<file path="src/rtl/alu_operand_sequencer_pkg.sv">
// Shared definitions for the ALU operand sequencer:
// opcodes, ALU controls, FSM states and the opcode-to-ALU mapping.
package alu_operand_sequencer_pkg;

    localparam int NREG_DEF  = 8;
    localparam int SEL_W_DEF = 3;

    localparam logic [2:0] OP_MOV = 3'b000;
    localparam logic [2:0] OP_ADD = 3'b001;
    localparam logic [2:0] OP_SUB = 3'b010;
    localparam logic [2:0] OP_AND = 3'b011;
    localparam logic [2:0] OP_OR  = 3'b100;
    localparam logic [2:0] OP_INC = 3'b101;
    localparam logic [2:0] OP_DEC = 3'b110;
    localparam logic [2:0] OP_ILL = 3'b111;

    localparam logic [1:0] ALU_ADD = 2'b00;
    localparam logic [1:0] ALU_SUB = 2'b01;
    localparam logic [1:0] ALU_AND = 2'b10;
    localparam logic [1:0] ALU_OR  = 2'b11;

    typedef enum logic [2:0] {
        S_IDLE  = 3'd0,
        S_XFER  = 3'd1,
        S_LOADT = 3'd2,
        S_EXEC  = 3'd3,
        S_DONE  = 3'd4
    } state_t;

    // INC/DEC reuse the adder with the +1 operand from TEMP.
    function automatic logic [1:0] alu_of(input logic [2:0] op);
        logic [1:0] r;
        case (op)
            OP_SUB, OP_DEC: r = ALU_SUB;
            OP_AND:         r = ALU_AND;
            OP_OR:          r = ALU_OR;
            default:        r = ALU_ADD;
        endcase
        return r;
    endfunction

endpackage

</file>
<file path="src/rtl/alu_operand_sequencer_onehot_decoder.sv">
// Binary select to one-hot register enable, gated by en_i.
// Used for both the bus-drive and bus-load enables.
module alu_operand_sequencer_onehot_decoder #(
    parameter int SEL_W = 3,
    parameter int NREG  = 8
) (
    input  logic             en_i,
    input  logic [SEL_W-1:0] sel_i,
    output logic [NREG-1:0]  oh_o
);

    // At most one bit set, none when disabled.
    always_comb begin
        oh_o = '0;
        for (int i = 0; i < NREG; i++) begin
            oh_o[i] = en_i && (sel_i == SEL_W'(i));
        end
    end

endmodule

</file>
<file path="src/rtl/alu_operand_sequencer.sv">
// Control master for the ALU operand path: sequences regfile bus
// enables, TEMP strobes and ALU controls for one transfer or ALU op.
module alu_operand_sequencer
    import alu_operand_sequencer_pkg::*;
#(
    parameter int NREG  = NREG_DEF,
    parameter int SEL_W = SEL_W_DEF
) (
    input  logic             clk,
    input  logic             rst,
    input  logic             start,
    input  logic [2:0]       opcode,
    input  logic [SEL_W-1:0] src_sel,
    input  logic [SEL_W-1:0] dst_sel,
    output logic [NREG-1:0]  src_oe,
    output logic [NREG-1:0]  dst_ie,
    output logic             ITEMP,
    output logic             O_1,
    output logic             alu_oe,
    output logic [1:0]       alu_op,
    output logic             busy,
    output logic             done,
    output logic             err
);

    state_t           state_q, state_d;
    logic [2:0]       op_q, op_d;
    logic [SEL_W-1:0] src_q, src_d;
    logic [SEL_W-1:0] dst_q, dst_d;
    logic [SEL_W-1:0] sel_src, sel_dst;
    logic             src_en_d, dst_en_d;
    logic [NREG-1:0]  src_oe_d, dst_ie_d;
    logic [NREG-1:0]  src_oe_q, dst_ie_q;
    logic             itemp_d, itemp_q;
    logic             o1_d, o1_q;
    logic             alu_oe_d, alu_oe_q;
    logic [1:0]       alu_op_d, alu_op_q;
    logic             busy_d, busy_q;
    logic             done_d, done_q;
    logic             err_d, err_q;

    // Next state and Moore outputs decoded from the state being entered.
    // On accept the select inputs feed the decoders directly, since
    // the latched copies only become valid after this edge.
    always_comb begin
        state_d  = state_q;
        op_d     = op_q;
        src_d    = src_q;
        dst_d    = dst_q;
        sel_src  = src_q;
        sel_dst  = dst_q;
        src_en_d = 1'b0;
        dst_en_d = 1'b0;
        itemp_d  = 1'b0;
        o1_d     = 1'b0;
        alu_oe_d = 1'b0;
        alu_op_d = ALU_ADD;
        busy_d   = 1'b0;
        done_d   = 1'b0;
        err_d    = 1'b0;
        unique case (state_q)
            S_IDLE: begin
                if (start) begin
                    op_d    = opcode;
                    src_d   = src_sel;
                    dst_d   = dst_sel;
                    sel_src = src_sel;
                    sel_dst = dst_sel;
                    case (opcode)
                        OP_MOV: begin
                            state_d  = S_XFER;
                            src_en_d = 1'b1;
                            dst_en_d = 1'b1;
                            busy_d   = 1'b1;
                        end
                        OP_ADD, OP_SUB, OP_AND, OP_OR: begin
                            state_d  = S_LOADT;
                            src_en_d = 1'b1;
                            itemp_d  = 1'b1;
                            busy_d   = 1'b1;
                        end
                        OP_INC, OP_DEC: begin
                            state_d  = S_EXEC;
                            o1_d     = 1'b1;
                            alu_oe_d = 1'b1;
                            dst_en_d = 1'b1;
                            alu_op_d = alu_of(opcode);
                            busy_d   = 1'b1;
                        end
                        default: begin
                            state_d = S_DONE;
                            done_d  = 1'b1;
                            err_d   = 1'b1;
                        end
                    endcase
                end
            end
            S_LOADT: begin
                state_d  = S_EXEC;
                alu_oe_d = 1'b1;
                dst_en_d = 1'b1;
                alu_op_d = alu_of(op_q);
                busy_d   = 1'b1;
            end
            S_XFER, S_EXEC: begin
                state_d = S_DONE;
                done_d  = 1'b1;
            end
            S_DONE: begin
                state_d = S_IDLE;
            end
            default: begin
                state_d = S_IDLE;
            end
        endcase
    end

    alu_operand_sequencer_onehot_decoder #(
        .SEL_W (SEL_W),
        .NREG  (NREG)
    ) u_src_dec (
        .en_i  (src_en_d),
        .sel_i (sel_src),
        .oh_o  (src_oe_d)
    );

    alu_operand_sequencer_onehot_decoder #(
        .SEL_W (SEL_W),
        .NREG  (NREG)
    ) u_dst_dec (
        .en_i  (dst_en_d),
        .sel_i (sel_dst),
        .oh_o  (dst_ie_d)
    );

    // State, latched request and registered outputs; reset clears all.
    always_ff @(posedge clk) begin
        if (rst) begin
            state_q  <= S_IDLE;
            op_q     <= OP_MOV;
            src_q    <= '0;
            dst_q    <= '0;
            src_oe_q <= '0;
            dst_ie_q <= '0;
            itemp_q  <= 1'b0;
            o1_q     <= 1'b0;
            alu_oe_q <= 1'b0;
            alu_op_q <= ALU_ADD;
            busy_q   <= 1'b0;
            done_q   <= 1'b0;
            err_q    <= 1'b0;
        end else begin
            state_q  <= state_d;
            op_q     <= op_d;
            src_q    <= src_d;
            dst_q    <= dst_d;
            src_oe_q <= src_oe_d;
            dst_ie_q <= dst_ie_d;
            itemp_q  <= itemp_d;
            o1_q     <= o1_d;
            alu_oe_q <= alu_oe_d;
            alu_op_q <= alu_op_d;
            busy_q   <= busy_d;
            done_q   <= done_d;
            err_q    <= err_d;
        end
    end

    assign src_oe = src_oe_q;
    assign dst_ie = dst_ie_q;
    assign ITEMP  = itemp_q;
    assign O_1    = o1_q;
    assign alu_oe = alu_oe_q;
    assign alu_op = alu_op_q;
    assign busy   = busy_q;
    assign done   = done_q;
    assign err    = err_q;

endmodule
</file>
<file path="config.mk">
export PLATFORM = ihp-sg13g2
export DESIGN_NAME = alu_operand_sequencer
export DESIGN_NICKNAME = d
export VERILOG_FILES = /design/src/rtl/alu_operand_sequencer_pkg.sv /design/src/rtl/alu_operand_sequencer_onehot_decoder.sv /design/src/rtl/alu_operand_sequencer.sv
export SDC_FILE = /design/constraint.sdc
export NUM_CORES = 1
export LEC_CHECK = 0
export BUFFER_PORTS_ARGS = -buffer_cell sg13g2_buf_2
export CORE_MARGIN = 20
export CORE_UTILIZATION = 55
export DETAILED_ROUTE_END_ITERATION = 12
export GPL_TIMING_DRIVEN = 0
export PLACE_DENSITY = 0.82
export SETUP_SLACK_MARGIN = 0.05
export SYNTH_ARGS = -nofsm -noshare
export SYNTH_HDL_FRONTEND = slang
export SYNTH_SLANG_ARGS = --single-unit
</file>
<file path="constraint.sdc">
create_clock -name clk -period 2.7 [get_ports clk]
set_input_delay 0.54 -clock clk [delete_from_list [all_inputs] [get_ports clk]]
set_output_delay 0.54 -clock clk [all_outputs]
set_load 0.01 [all_outputs]
</file>
Word-level counts from Yosys, hierarchy flattened
Cells that the tools add are included.
- bitwise gates (word level): 2
- muxes and demuxes: 28
- equal/unequal tests: 28
- reduce and logical (&&, ||, !) cells: 31
- operator list (operator ; number):
    3-bit equality test, second input constant ; 13
    3-bit by 2-bit equality test with 1-bit output, second input constant ; 10
    3-bit case mux with 3 select lines ; 2
    1-bit logical AND ; 16
    3-bit 2-to-1 mux ; 5
    3-bit by 1-bit equality test with 1-bit output, second input constant ; 4
    3-bit logical NOT ; 4
    1-bit 2-to-1 mux ; 12
    2-bit case mux with 3 select lines ; 2
    2-bit OR reduction ; 5
    1-bit case mux with 2 select lines ; 4
    7-bit OR reduction ; 1
    3-bit OR reduction ; 2
    5-bit OR reduction ; 1
    2-bit 2-to-1 mux ; 2
    2-bit case mux with 2 select lines ; 1
    4-bit OR reduction ; 1
    2-bit != test, second input constant ; 1
    1-bit inverter ; 2
    2-bit AND reduction ; 1
- output and inout bits: 24
- input bits: 12
- bits in registers: 36

Longest topological paths before layout
Gate-level depths: netlist of the first run.
- depth in word-level cells: 6
- depth in mapped cells: 5
- gate-level depth less buffers: 4

Modules after synthesis
Synthesis of the first run repeated with hierarchy kept, for this count alone.
- cell total of the unflattened synthesis: 166
- area total of the unflattened synthesis: 2988.3 um^2
- by module, submodules not included (module ; times used ; area an instance (um^2) ; cells an instance):
    alu_operand_sequencer ; 1 ; 2748.8 ; 140
    alu_operand_sequencer_onehot_decoder ; 2 ; 119.8 ; 13

Worst setup path after synthesis of the first run
Ideal clock, no wire load.
- path type: input to register
- start point: input start
- end point: register dst_ie_q[1] (netlist: dst_ie[1])
- arrival: 1099 ps
- path slack: 1484 ps
- data required time: 2583 ps
- library setup time: 117 ps
- cell stages on the path: 5
- cells stage by stage: buf_8 > nor2b_2 > nand3_1 > a22oi_1 > and2_1
- cells in the longest elaborated chain, start to end: 4
- elaborated cells on any way between the ends: 6
- those cells by class: eq/ne: 1; mux: 4; reduce/logical: 1
- RTL lines (element ; line ; RTL):
    from (decl) ; alu_operand_sequencer.sv:11 ; input logic start,
    3-bit 2-to-1 mux ; n/a ;
    3-bit 2-to-1 mux ; alu_operand_sequencer.sv:61 ; unique case (state_q)
    3-bit by 1-bit equality test with 1-bit output ; alu_operand_sequencer_onehot_decoder.sv:16 ; oh_o[i] = en_i && (sel_i == SEL_W'(i));
    1-bit logical AND (*) ; alu_operand_sequencer_onehot_decoder.sv:16 ;
    to (signal assigned) ; alu_operand_sequencer.sv:158 ; dst_ie_q <= dst_ie_d;
    to (decl) ; alu_operand_sequencer.sv:33 ; logic [NREG-1:0] src_oe_q, dst_ie_q;
Every way passes the cells marked *; elsewhere a longest branch is shown, timed or not.
A chain may end at the register's enable or synchronous reset.

Worst setup path in the final report of the first run
- start point: input start
- end point: register dst_ie_q[3] (netlist: dst_ie[3])
- cells in the longest elaborated chain, start to end: 4
- elaborated cells on any way between the ends: 6
- those cells by class: eq/ne: 1; mux: 4; reduce/logical: 1
- RTL lines (element ; line):
    3-bit 2-to-1 mux ; n/a
    3-bit 2-to-1 mux ; alu_operand_sequencer.sv:61
    3-bit by 2-bit equality test with 1-bit output ; alu_operand_sequencer_onehot_decoder.sv:16
    1-bit logical AND (*) ; alu_operand_sequencer_onehot_decoder.sv:16
Marks and branches as above.

==> results of run 1 <==
## power groups by stage
stage                     Clock, uW  Sequential (uW)  Combinational [uW]
after detailed placement          0              729                 108
after global placement            0              728                 102
after global routing            276              722                 123
after CTS                       259              721                 109
after floorplan                   0              729                70.5
final                           254              721                 110
## worst max-delay path: stages
cell and delay (ns):
buf_8 0.05, buf_1 0.16, nor2b_2 0.22, nand3_1 0.16, a22oi_1 0.23, and2_1 0.14
## final cells by class
class	instances	area share (%)
buffer	3	1.581
timing repair buffer	38	9.800
multi-input combinational	98	27.08
sequential	34	48.37
tie	34	7.165
clock inverter	6	0.9484
inverter	8	1.264
clock buffer	9	3.793
## path summary, 6_finish.rpt
check | from | to | slack [ns] | cells after the start
setup / recovery | start | dst_ie[3] | 1.30 | 6
hold / removal | op_q[1] | op_q[1] | 0.34 | 2
setup reg to reg | state_q[1] | dst_ie[0] | 1.40 | 6
hold reg to reg | op_q[1] | op_q[1] | 0.34 | 2
## state kept, by name (all words and copies together), names as in the netlist
name and count:
state_q 3, err 1, alu_op 2, src_q 1, dst_ie 8, op_q 3, alu_oe 1, ITEMP 1
src_oe 8, busy 1, O_1 1, done 1, dst_q 3
## per-layer routing
metal,track usage [%],up-vias
Metal1,-,661
Metal2,16.81,526
Metal3,8.951,36
Metal4,0.1571,0
Metal5,0,-
## stage by stage
step,total power [uW],cells
2_1_floorplan,799.4,177
3_3_place_gp,829.8,211
3_5_place_dp,837.1,215
4_1_cts,1089,230
5_1_grt,1121,230
6_report,1085,230
## synth_stat cells (all sizes together), types with 4 or more instances
cell / instances
and2: 10
nand3: 5
dfrbpq: 34
nor3: 15
nor2b: 7
nand2: 9
a21oi: 11
o21ai: 4
inv: 8
nor2: 13
nand4: 4
a22oi: 5
## kinds of logic (layout without fill, tap and decap cells)
| logic type | Yosys count | count (layout) | share of synthesized area, % |
|---|---|---|---|
| compound gates | 24 | 24 | 9.121 |
| xor+xnor | 1 | 1 | 0.5370 |
| buf+inv | 11 | 64 | 3.624 |
| flops | 34 | 34 | 61.62 |
| mux | 1 | 1 | 0.6712 |
| other cells | 1 | 34 | 0.2685 |
| simple gates | 72 | 72 | 24.16 |
==> impl_metrics.json, run 1 <==
{
  "path_class": "in2reg",
  "layout_setup_ws_ns": 1.300,
  "postCtsHoldBufs": 0,
  "drive_above_1_share_pct": 22.17,
  "tapCellCount": 0,
  "synth.distinct_cells": 28,
  "core-area_um2": 4473,
  "required_ns": 2.80,
  "setup-violations-final": 0,
  "io_buffers": 34,
  "postSynthCellCount": 144,
  "power_density_nw_per_um2": 315.0,
  "ys_warn_count": 1,
  "wl_metal2_mm": 2.873,
  "track_usage_pct": 6.221,
  "drv_fanout": 0,
  "status": "complete, no violations",
  "synth-seq-area-share_pct": 61.62,
  "max-clock-path-buffers": 2,
  "post_cts_resized": 0,
  "antenna_found_initial": 0,
  "synth_area_per_cell_um2": 18.77,
  "p_sw_uw": 200.6,
  "power.internal_uw": 884.0,
  "drtAntennaViolNets": 0,
  "drc_errors": 0,
  "cp.arrival_ns": 1.50,
  "highest_layer": "Metal4",
  "cap_viol_max_count": 0,
  "critical_path.max_fanout": 8,
  "dr.pass1.iters": 4,
  "nets": 238,
  "io_pins": 36,
  "irDropWorstVdd_mv": 2.024,
  "final_util_pct": 77.00,
  "cts_tree": "built",
  "wl_mm": 5.140,
  "postCtsSetupRepairBufs": 0,
  "yosysTopAreaCell": "dfrbpq_1",
  "whs_ns": 0.3354,
  "fillCellCount": 201,
  "routabilityCongestion": 0.5182,
  "synth_ff_type": "dfrbpq_1",
  "antennaDiodeCount": 0,
  "fmax_ghz": 0.7145,
  "synthTopCellsByArea": "dfrbpq_1, nor3_1, a21oi_1",
  "area_delta_synth_final_pct": 27.38,
  "fp.dieArea_um2": 12120,
  "period_share_pct": 51.83,
  "syn-cell-area_um2": 2703,
  "ys_ff_latch": 34,
  "die_h_um": 110.1,
  "cts_root_buffer": "buf_4",
  "grt_max_degree": 9,
  "hold_path_class": "reg2reg",
  "initial_core_util_pct": 60.45,
  "fin_area_um2": 3444,
  "worstMarginPinSlew_ns": 0.2415,
  "startpoint_type": "input port",
  "grt_pass1_vias": 1229,
  "numCtsBuffers": 9,
  "routed_via_density": 5.317,
  "final_cell_mix": "dfrbpq_1, tiehi, buf_2",
  "drtIter0Drc": 75,
  "end_kind": "flip-flop",
  "wl_metal4_um": 187,
  "swShare_pct": 18.49,
  "wl_per_cell_um": 22.35,
  "yosysTopAreaCellShare_pct": 61.62,
  "hpwl_mm": 4.062,
  "finalCriticalPeriod_ns": 1.400,
  "fin_setup_tns_ns": 0,
  "clk_latency_ns": 0.22,
  "slew_headroom_pct": 90.37,
  "htreeDepth": 3,
  "hold_viol_final": 0,
  "power.share.clock_pct": 23.4,
  "dr_wl_metal3_mm": 2.078,
  "vias": 1223,
  "dpl-instance-area_um2": 3280,
  "overflow": 0,
  "multiInputGateArea_um2": 932.6,
  "grt_pass1_wl_mm": 8.092,
  "pre_cts_ws_ns": 1.091,
  "combPwrFrac_pct": 10.2,
  "p_leak_uw": 0.08070,
  "finClkSkew_ns": 0.004711,
  "maxSlewViolCount": 0,
  "p_seq_share_pct": 66.5,
  "die_w_um": 110.1,
  "clock_sinks": 34,
  "seqCellArea_um2": 1666,
  "clk_pin_slew_ns": 0.04,
  "rows": 17,
  "rsz0062_at_grt": "no"
}
No activity file was read; power rests on OpenSTA's default activity.
==> inputs of run 2 (changes only) <==
- CORE_UTILIZATION: 55 -> 48
- PLACE_DENSITY: 0.82 -> 0.76
- clock period: 2.7 -> 1.2 ns (I/O delays scaled with it)
==> impl_metrics.json, run 2 (synthesis gave the netlist of run 1 again) <==
{
  "hold_viol_final": 0,
  "grt-busiest-layer": "Metal2",
  "critical_path_depth": 6,
  "worstMarginPinSlew_ns": 0.2640,
  "finalCriticalPeriod_ns": 1.118,
  "dr.pass1.iters": 4,
  "power.share.clock_pct": 22.4,
  "p_sw_uw": 449.7,
  "drc_errors": 0,
  "grt_use_metal3_pct": 7.976,
  "layout_setup_ws_ns": 0.08222,
  "drtAntennaViolNets": 0,
  "vias": 1264,
  "drtIter0Drc": 110,
  "max-clock-path-buffers": 2,
  "rows": 19,
  "period_share_pct": 93.15,
  "routed_via_density": 5.267,
  "slew_headroom_pct": 89.47,
  "numCtsBuffers": 9,
  "htreeDepth": 3,
  "pre_cts_ws_ns": -0.08294,
  "startpoint_type": "flip-flop",
  "io_pins": 36,
  "nets": 248,
  "p_seq_share_pct": 65.5,
  "dr_wl_metal3_mm": 2.034,
  "status": "complete, no violations",
  "reg2regPathDepth": 6,
  "crit_family": "simple AND/OR/NAND/NOR gates",
  "grt_use_metal2_pct": 14.90,
  "required_ns": 1.30,
  "hold_path_class": "in2reg",
  "worstPathCellList": "nor2_2 -> buf_8 -> buf_16 -> nand4_1 -> a221oi_1 -> and2_1",
  "routabilityCongestion": 0.4837,
  "grt_max_degree": 9,
  "fin_setup_tns_ns": 0,
  "max_stage_delay_ns": 0.25,
  "die_h_um": 115.0,
  "wl_mm": 5.244,
  "drive_above_1_share_pct": 22.92,
  "cts_tree": "built",
  "hold_depth": 2,
  "wl_metal4_um": 223,
  "finClkSkew_ns": 0.005217,
  "hpwl_mm": 3.854,
  "grt_pass1_wl_mm": 7.596,
  "fp.dieArea_um2": 13240,
  "fillCellCount": 261,
  "die_w_um": 115.0,
  "tapCellCount": 0,
  "overflow": 0,
  "fmax_ghz": 0.8946,
  "critical_path_buf_inv_count": 2,
  "maxSlewViolCount": 0,
  "rsz0062_at_grt": "yes",
  "combPwrFrac_pct": 12.0,
  "wl_per_cell_um": 21.85,
  "track_usage_pct": 5.529,
  "antenna_found_initial": 0,
  "whs_ns": 0.1666,
  "cap_viol_max_count": 0,
  "clk_pin_slew_ns": 0.04,
  "initial_core_util_pct": 50.27,
  "antennaDiodeCount": 0,
  "critical_path.max_fanout": 8,
  "clock_sinks": 34,
  "p_leak_uw": 0.1344,
  "area_delta_synth_final_pct": 31.88,
  "setup-violations-final": 0,
  "power_density_nw_per_um2": 694.5,
  "grt_pass1_vias": 1211,
  "core-area_um2": 5378,
  "wl_metal2_mm": 2.987,
  "swShare_pct": 18.16,
  "metal4_usage_pct": 0.1115,
  "io_buffers": 34,
  "final_cell_mix": "tiehi, buf_2, dfrbpq_1",
  "power.internal_uw": 2026,
  "critPathSlowestCell": "a221oi_1",
  "path_class": "reg2reg",
  "clk_latency_ns": 0.22,
  "cts_root_buffer": "buf_4",
  "cp.arrival_ns": 1.22,
  "seqCellArea_um2": 1669,
  "end_kind": "flip-flop",
  "multiInputGateArea_um2": 932.6,
  "irDropWorstVdd_mv": 4.660,
  "drv_fanout": 0
}
==> run 2: power by group through the flow <==
stage | logic (uW) | registers (uW) | clock network, uW
3_5_place_dp | 241 | 1640 | 0
4_1_cts | 247 | 1620 | 573
6_report | 298 | 1620 | 556
3_3_place_gp | 229 | 1640 | 0
5_1_grt | 324 | 1620 | 618
2_1_floorplan | 159 | 1640 | 0
==> run 2: layout make-up <==
type / instances / area share, %
sequential: 34 / 46.82
timing repair buffer: 48 / 12.77
inverter: 8 / 1.221
clock buffer: 9 / 3.664
multi-input combinational: 98 / 26.16
clock inverter: 6 / 0.9160
tie: 34 / 6.921
buffer: 3 / 1.527
==> run 2: layer usage <==
layer	vias up	part of all wire (%)
Metal1	680	-
Metal2	547	57
Metal3	37	39
Metal4	0	4.3
Metal5	-	0
==> run 2: timing repair <==
item,4_1_cts,5_1_grt
endpoints found under the setup margin,12,9
hold buffers,0,0
setup buffers,3,7
pin swaps,5,5
resized for setup,2,6
==> run 2: stage by stage <==
stage          utilization [%]  instances  cell area [um2]  total power (uW)
2_1_floorplan                -        177             2943              1799
3_3_place_gp             60.46        211             3251              1866
3_5_place_dp             61.00        215             3280              1881
4_1_cts                  64.51        233             3469              2443
5_1_grt                  66.30        240             3565              2566
6_report                 66.30        240             3565              2476
==> run 2: final timing paths <==
check / slack [ns] / startpoint / end
max: 0.08 / state_q[1] / dst_ie[4]
min: 0.17 / rst / O_1
max reg2reg: 0.08 / state_q[1] / dst_ie[4]
min reg2reg: 0.32 / dst_q[2] / dst_q[2]
==> inputs of run 3 (changes only) <==
- ABC_AREA: unset -> 1
- CORE_UTILIZATION: 48 -> 47
- PLACE_DENSITY: 0.76 -> 0.75
==> impl_metrics.json, run 3 <==
{
  "core-area_um2": 5343,
  "p_seq_share_pct": 67.4,
  "path_class": "reg2reg",
  "synth_common_cells": "dfrbpq_1, nand2_1, nor2_1, inv_1",
  "drive_above_1_share_pct": 23.58,
  "dr.pass1.iters": 4,
  "htreeDepth": 3,
  "final_cell_mix": "buf_2, tiehi, dfrbpq_1",
  "overflow": 0,
  "synth_area_per_cell_um2": 17.85,
  "finClkSkew_ns": 0.002621,
  "drv_fanout": 0,
  "max_stage_delay_ns": 0.20,
  "drtAntennaViolNets": 0,
  "cts_root_buffer": "buf_4",
  "clock_sinks": 35,
  "fillCellCount": 287,
  "dpl.cell_count": 218,
  "synth.distinct_cells": 22,
  "layout_setup_ws_ns": 0.1533,
  "ys_warn_count": 1,
  "irDropWorstVdd_mv": 4.341,
  "fmax_ghz": 0.9554,
  "routabilityCongestion": 0.4908,
  "reg2regPathDepth": 9,
  "critPathSlowestCell": "dfrbpq_2",
  "final_common_cell": "buf_2",
  "drtIter0Drc": 56,
  "hold_depth": 2,
  "pre_cts_ws_ns": -0.1415,
  "worstMarginPinSlew_ns": 0.1857,
  "synthSimpleGateAreaFrac_pct": 23.65,
  "p_leak_uw": 0.1310,
  "antenna_found_initial": 0,
  "crit_family": "simple AND/OR/NAND/NOR gates",
  "final_cell_count_no_fill": 246,
  "max-clock-path-buffers": 2,
  "critical_path.max_fanout": 5,
  "grt_max_degree": 9,
  "drc_errors": 0,
  "slew_headroom_pct": 92.59,
  "numCtsBuffers": 9,
  "synth_comb_area_leader": "simple AND/OR/NAND/NOR gates",
  "worstPathCellList": "nor2_2 -> nand2_2 -> buf_1 -> buf_2 -> nand2_1 -> nand2_1 -> inv_1 -> nand2_1 -> nor3_1",
  "p_sw_uw": 427.9,
  "synth_ff_type": "dfrbpq_1",
  "vias": 1124,
  "hold_path_class": "in2reg",
  "setup-violations-final": 0,
  "wl_per_cell_um": 17.35,
  "power_density_nw_per_um2": 708.1,
  "critical_path_depth": 9,
  "multiInputGateArea_um2": 767.5,
  "yosysTopAreaCell": "dfrbpq_1",
  "finalCriticalPeriod_ns": 1.047,
  "whs_ns": 0.1992,
  "cap_viol_max_count": 0,
  "synth.most_common_cell": "dfrbpq_1",
  "hold_viol_final": 0,
  "grt_pass1_wl_mm": 6.696,
  "cp.arrival_ns": 1.12,
  "startpoint_type": "flip-flop",
  "synth_xor_area_share_pct": 0,
  "period_share_pct": 87.23,
  "clk_latency_ns": 0.21,
  "synth_compound_area_share_pct": 5.600,
  "wl_mm": 4.268,
  "power.share.clock_pct": 22.1,
  "status": "complete, no violations",
  "ys_ff_latch": 35,
  "area_delta_synth_final_pct": 33.13,
  "die_h_um": 114.7,
  "nets": 255,
  "critical_path_buf_inv_count": 3,
  "maxSlewViolCount": 0,
  "yosysTopAreaCellShare_pct": 65.35,
  "synth_mux_area_share_pct": 0,
  "synth-seq-area-share_pct": 65.35,
  "routed_via_density": 4.569,
  "end_kind": "flip-flop",
  "fin_setup_tns_ns": 0,
  "required_ns": 1.27,
  "die_w_um": 114.7,
  "track_usage_pct": 4.883,
  "syn-cell-area_um2": 2624,
  "rsz0062_at_grt": "no",
  "cts_tree": "built",
  "postSynthCellCount": 147,
  "io_buffers": 34,
  "synthTopCellsByArea": "dfrbpq_1, nand2_1, nor2_1",
  "grt_pass1_vias": 1085,
  "combPwrFrac_pct": 10.5,
  "fp.dieArea_um2": 13160,
  "hpwl_mm": 3.361,
  "tapCellCount": 0,
  "io_pins": 36,
  "seqCellArea_um2": 1716,
  "total_power_uw": 2473,
  "power.internal_uw": 2045,
  "initial_core_util_pct": 49.10,
  "clk_pin_slew_ns": 0.04,
  "crit_top_cell": "nand2_1",
  "antennaDiodeCount": 0,
  "swShare_pct": 17.30,
  "rows": 19
}
## run 3: changes by cell type after synthesis, moves of 3 or more
cell,before,now
nand2_1,8,24
and2_1,10,0
nor2_1,10,19
inv_1,8,16
nor3_1,15,9
nor2b_1,6,1
a22oi_1,5,1
a221oi_1,3,0
nand4_1,4,1
## run 3: what timing repair did
| item | CTS | global route |
|---|---|---|
| pin swaps | 2 | 6 |
| gates resized for setup | 1 | 3 |
| setup buffers | 4 | 10 |
| endpoints found under the hold margin | 0 | 0 |
| endpoints found under the setup margin | 11 | 20 |
| hold buffers | 0 | 0 |
## run 3: power by group through the flow
stage	combinational, uW	sequential, uW	clock (uW)
floorplan	146	1690	0
global placement	212	1680	0
detailed placement	219	1680	0
CTS	227	1670	570
global route	292	1670	616
finish	259	1670	547
## run 3: worst paths after layout
kind / startpoint / endpoint / slack, ns
hold reg to reg: op_q[1] / op_q[1] / 0.31
setup reg to reg: state_q[1] / dst_ie[6] / 0.15
setup / recovery: state_q[1] / dst_ie[6] / 0.15
hold / removal: rst / O_1 / 0.20
## run 3: cells by family after synthesis
family | count (synthesis)
simple gates | 74
flops | 35
buf+inv | 21
compound gates | 16
other cells | 1
## run 3: cell type report
| cell class | instances | share of cell area (%) |
|---|---|---|
| Clock buffer | 9 | 3.740 |
| Sequential cell | 35 | 49.14 |
| Timing Repair Buffer | 51 | 13.25 |
| Inverter | 18 | 3.013 |
| Tie cell | 35 | 7.273 |
| Buffer | 3 | 0.8312 |
| Clock inverter | 5 | 0.7792 |
| Multi-Input combinational cell | 90 | 21.97 |
## run 3: per-stage QoR
stage          area, um2  utilization, %
2_1_floorplan       2870               -
3_3_place_gp        3179           59.49
3_5_place_dp        3201           59.90
4_1_cts             3397           63.57
5_1_grt             3493           65.37
6_report            3493           65.37
## run 3: per-layer routing
metal | GRT usage (%) | vias to the layer above | wire length, um
Metal2 | 13.69 | 453 | 2482
Metal1 | - | 656 | -
Metal4 | 0 | 0 | 102
Metal5 | 0 | - | 0
Metal3 | 6.735 | 15 | 1682
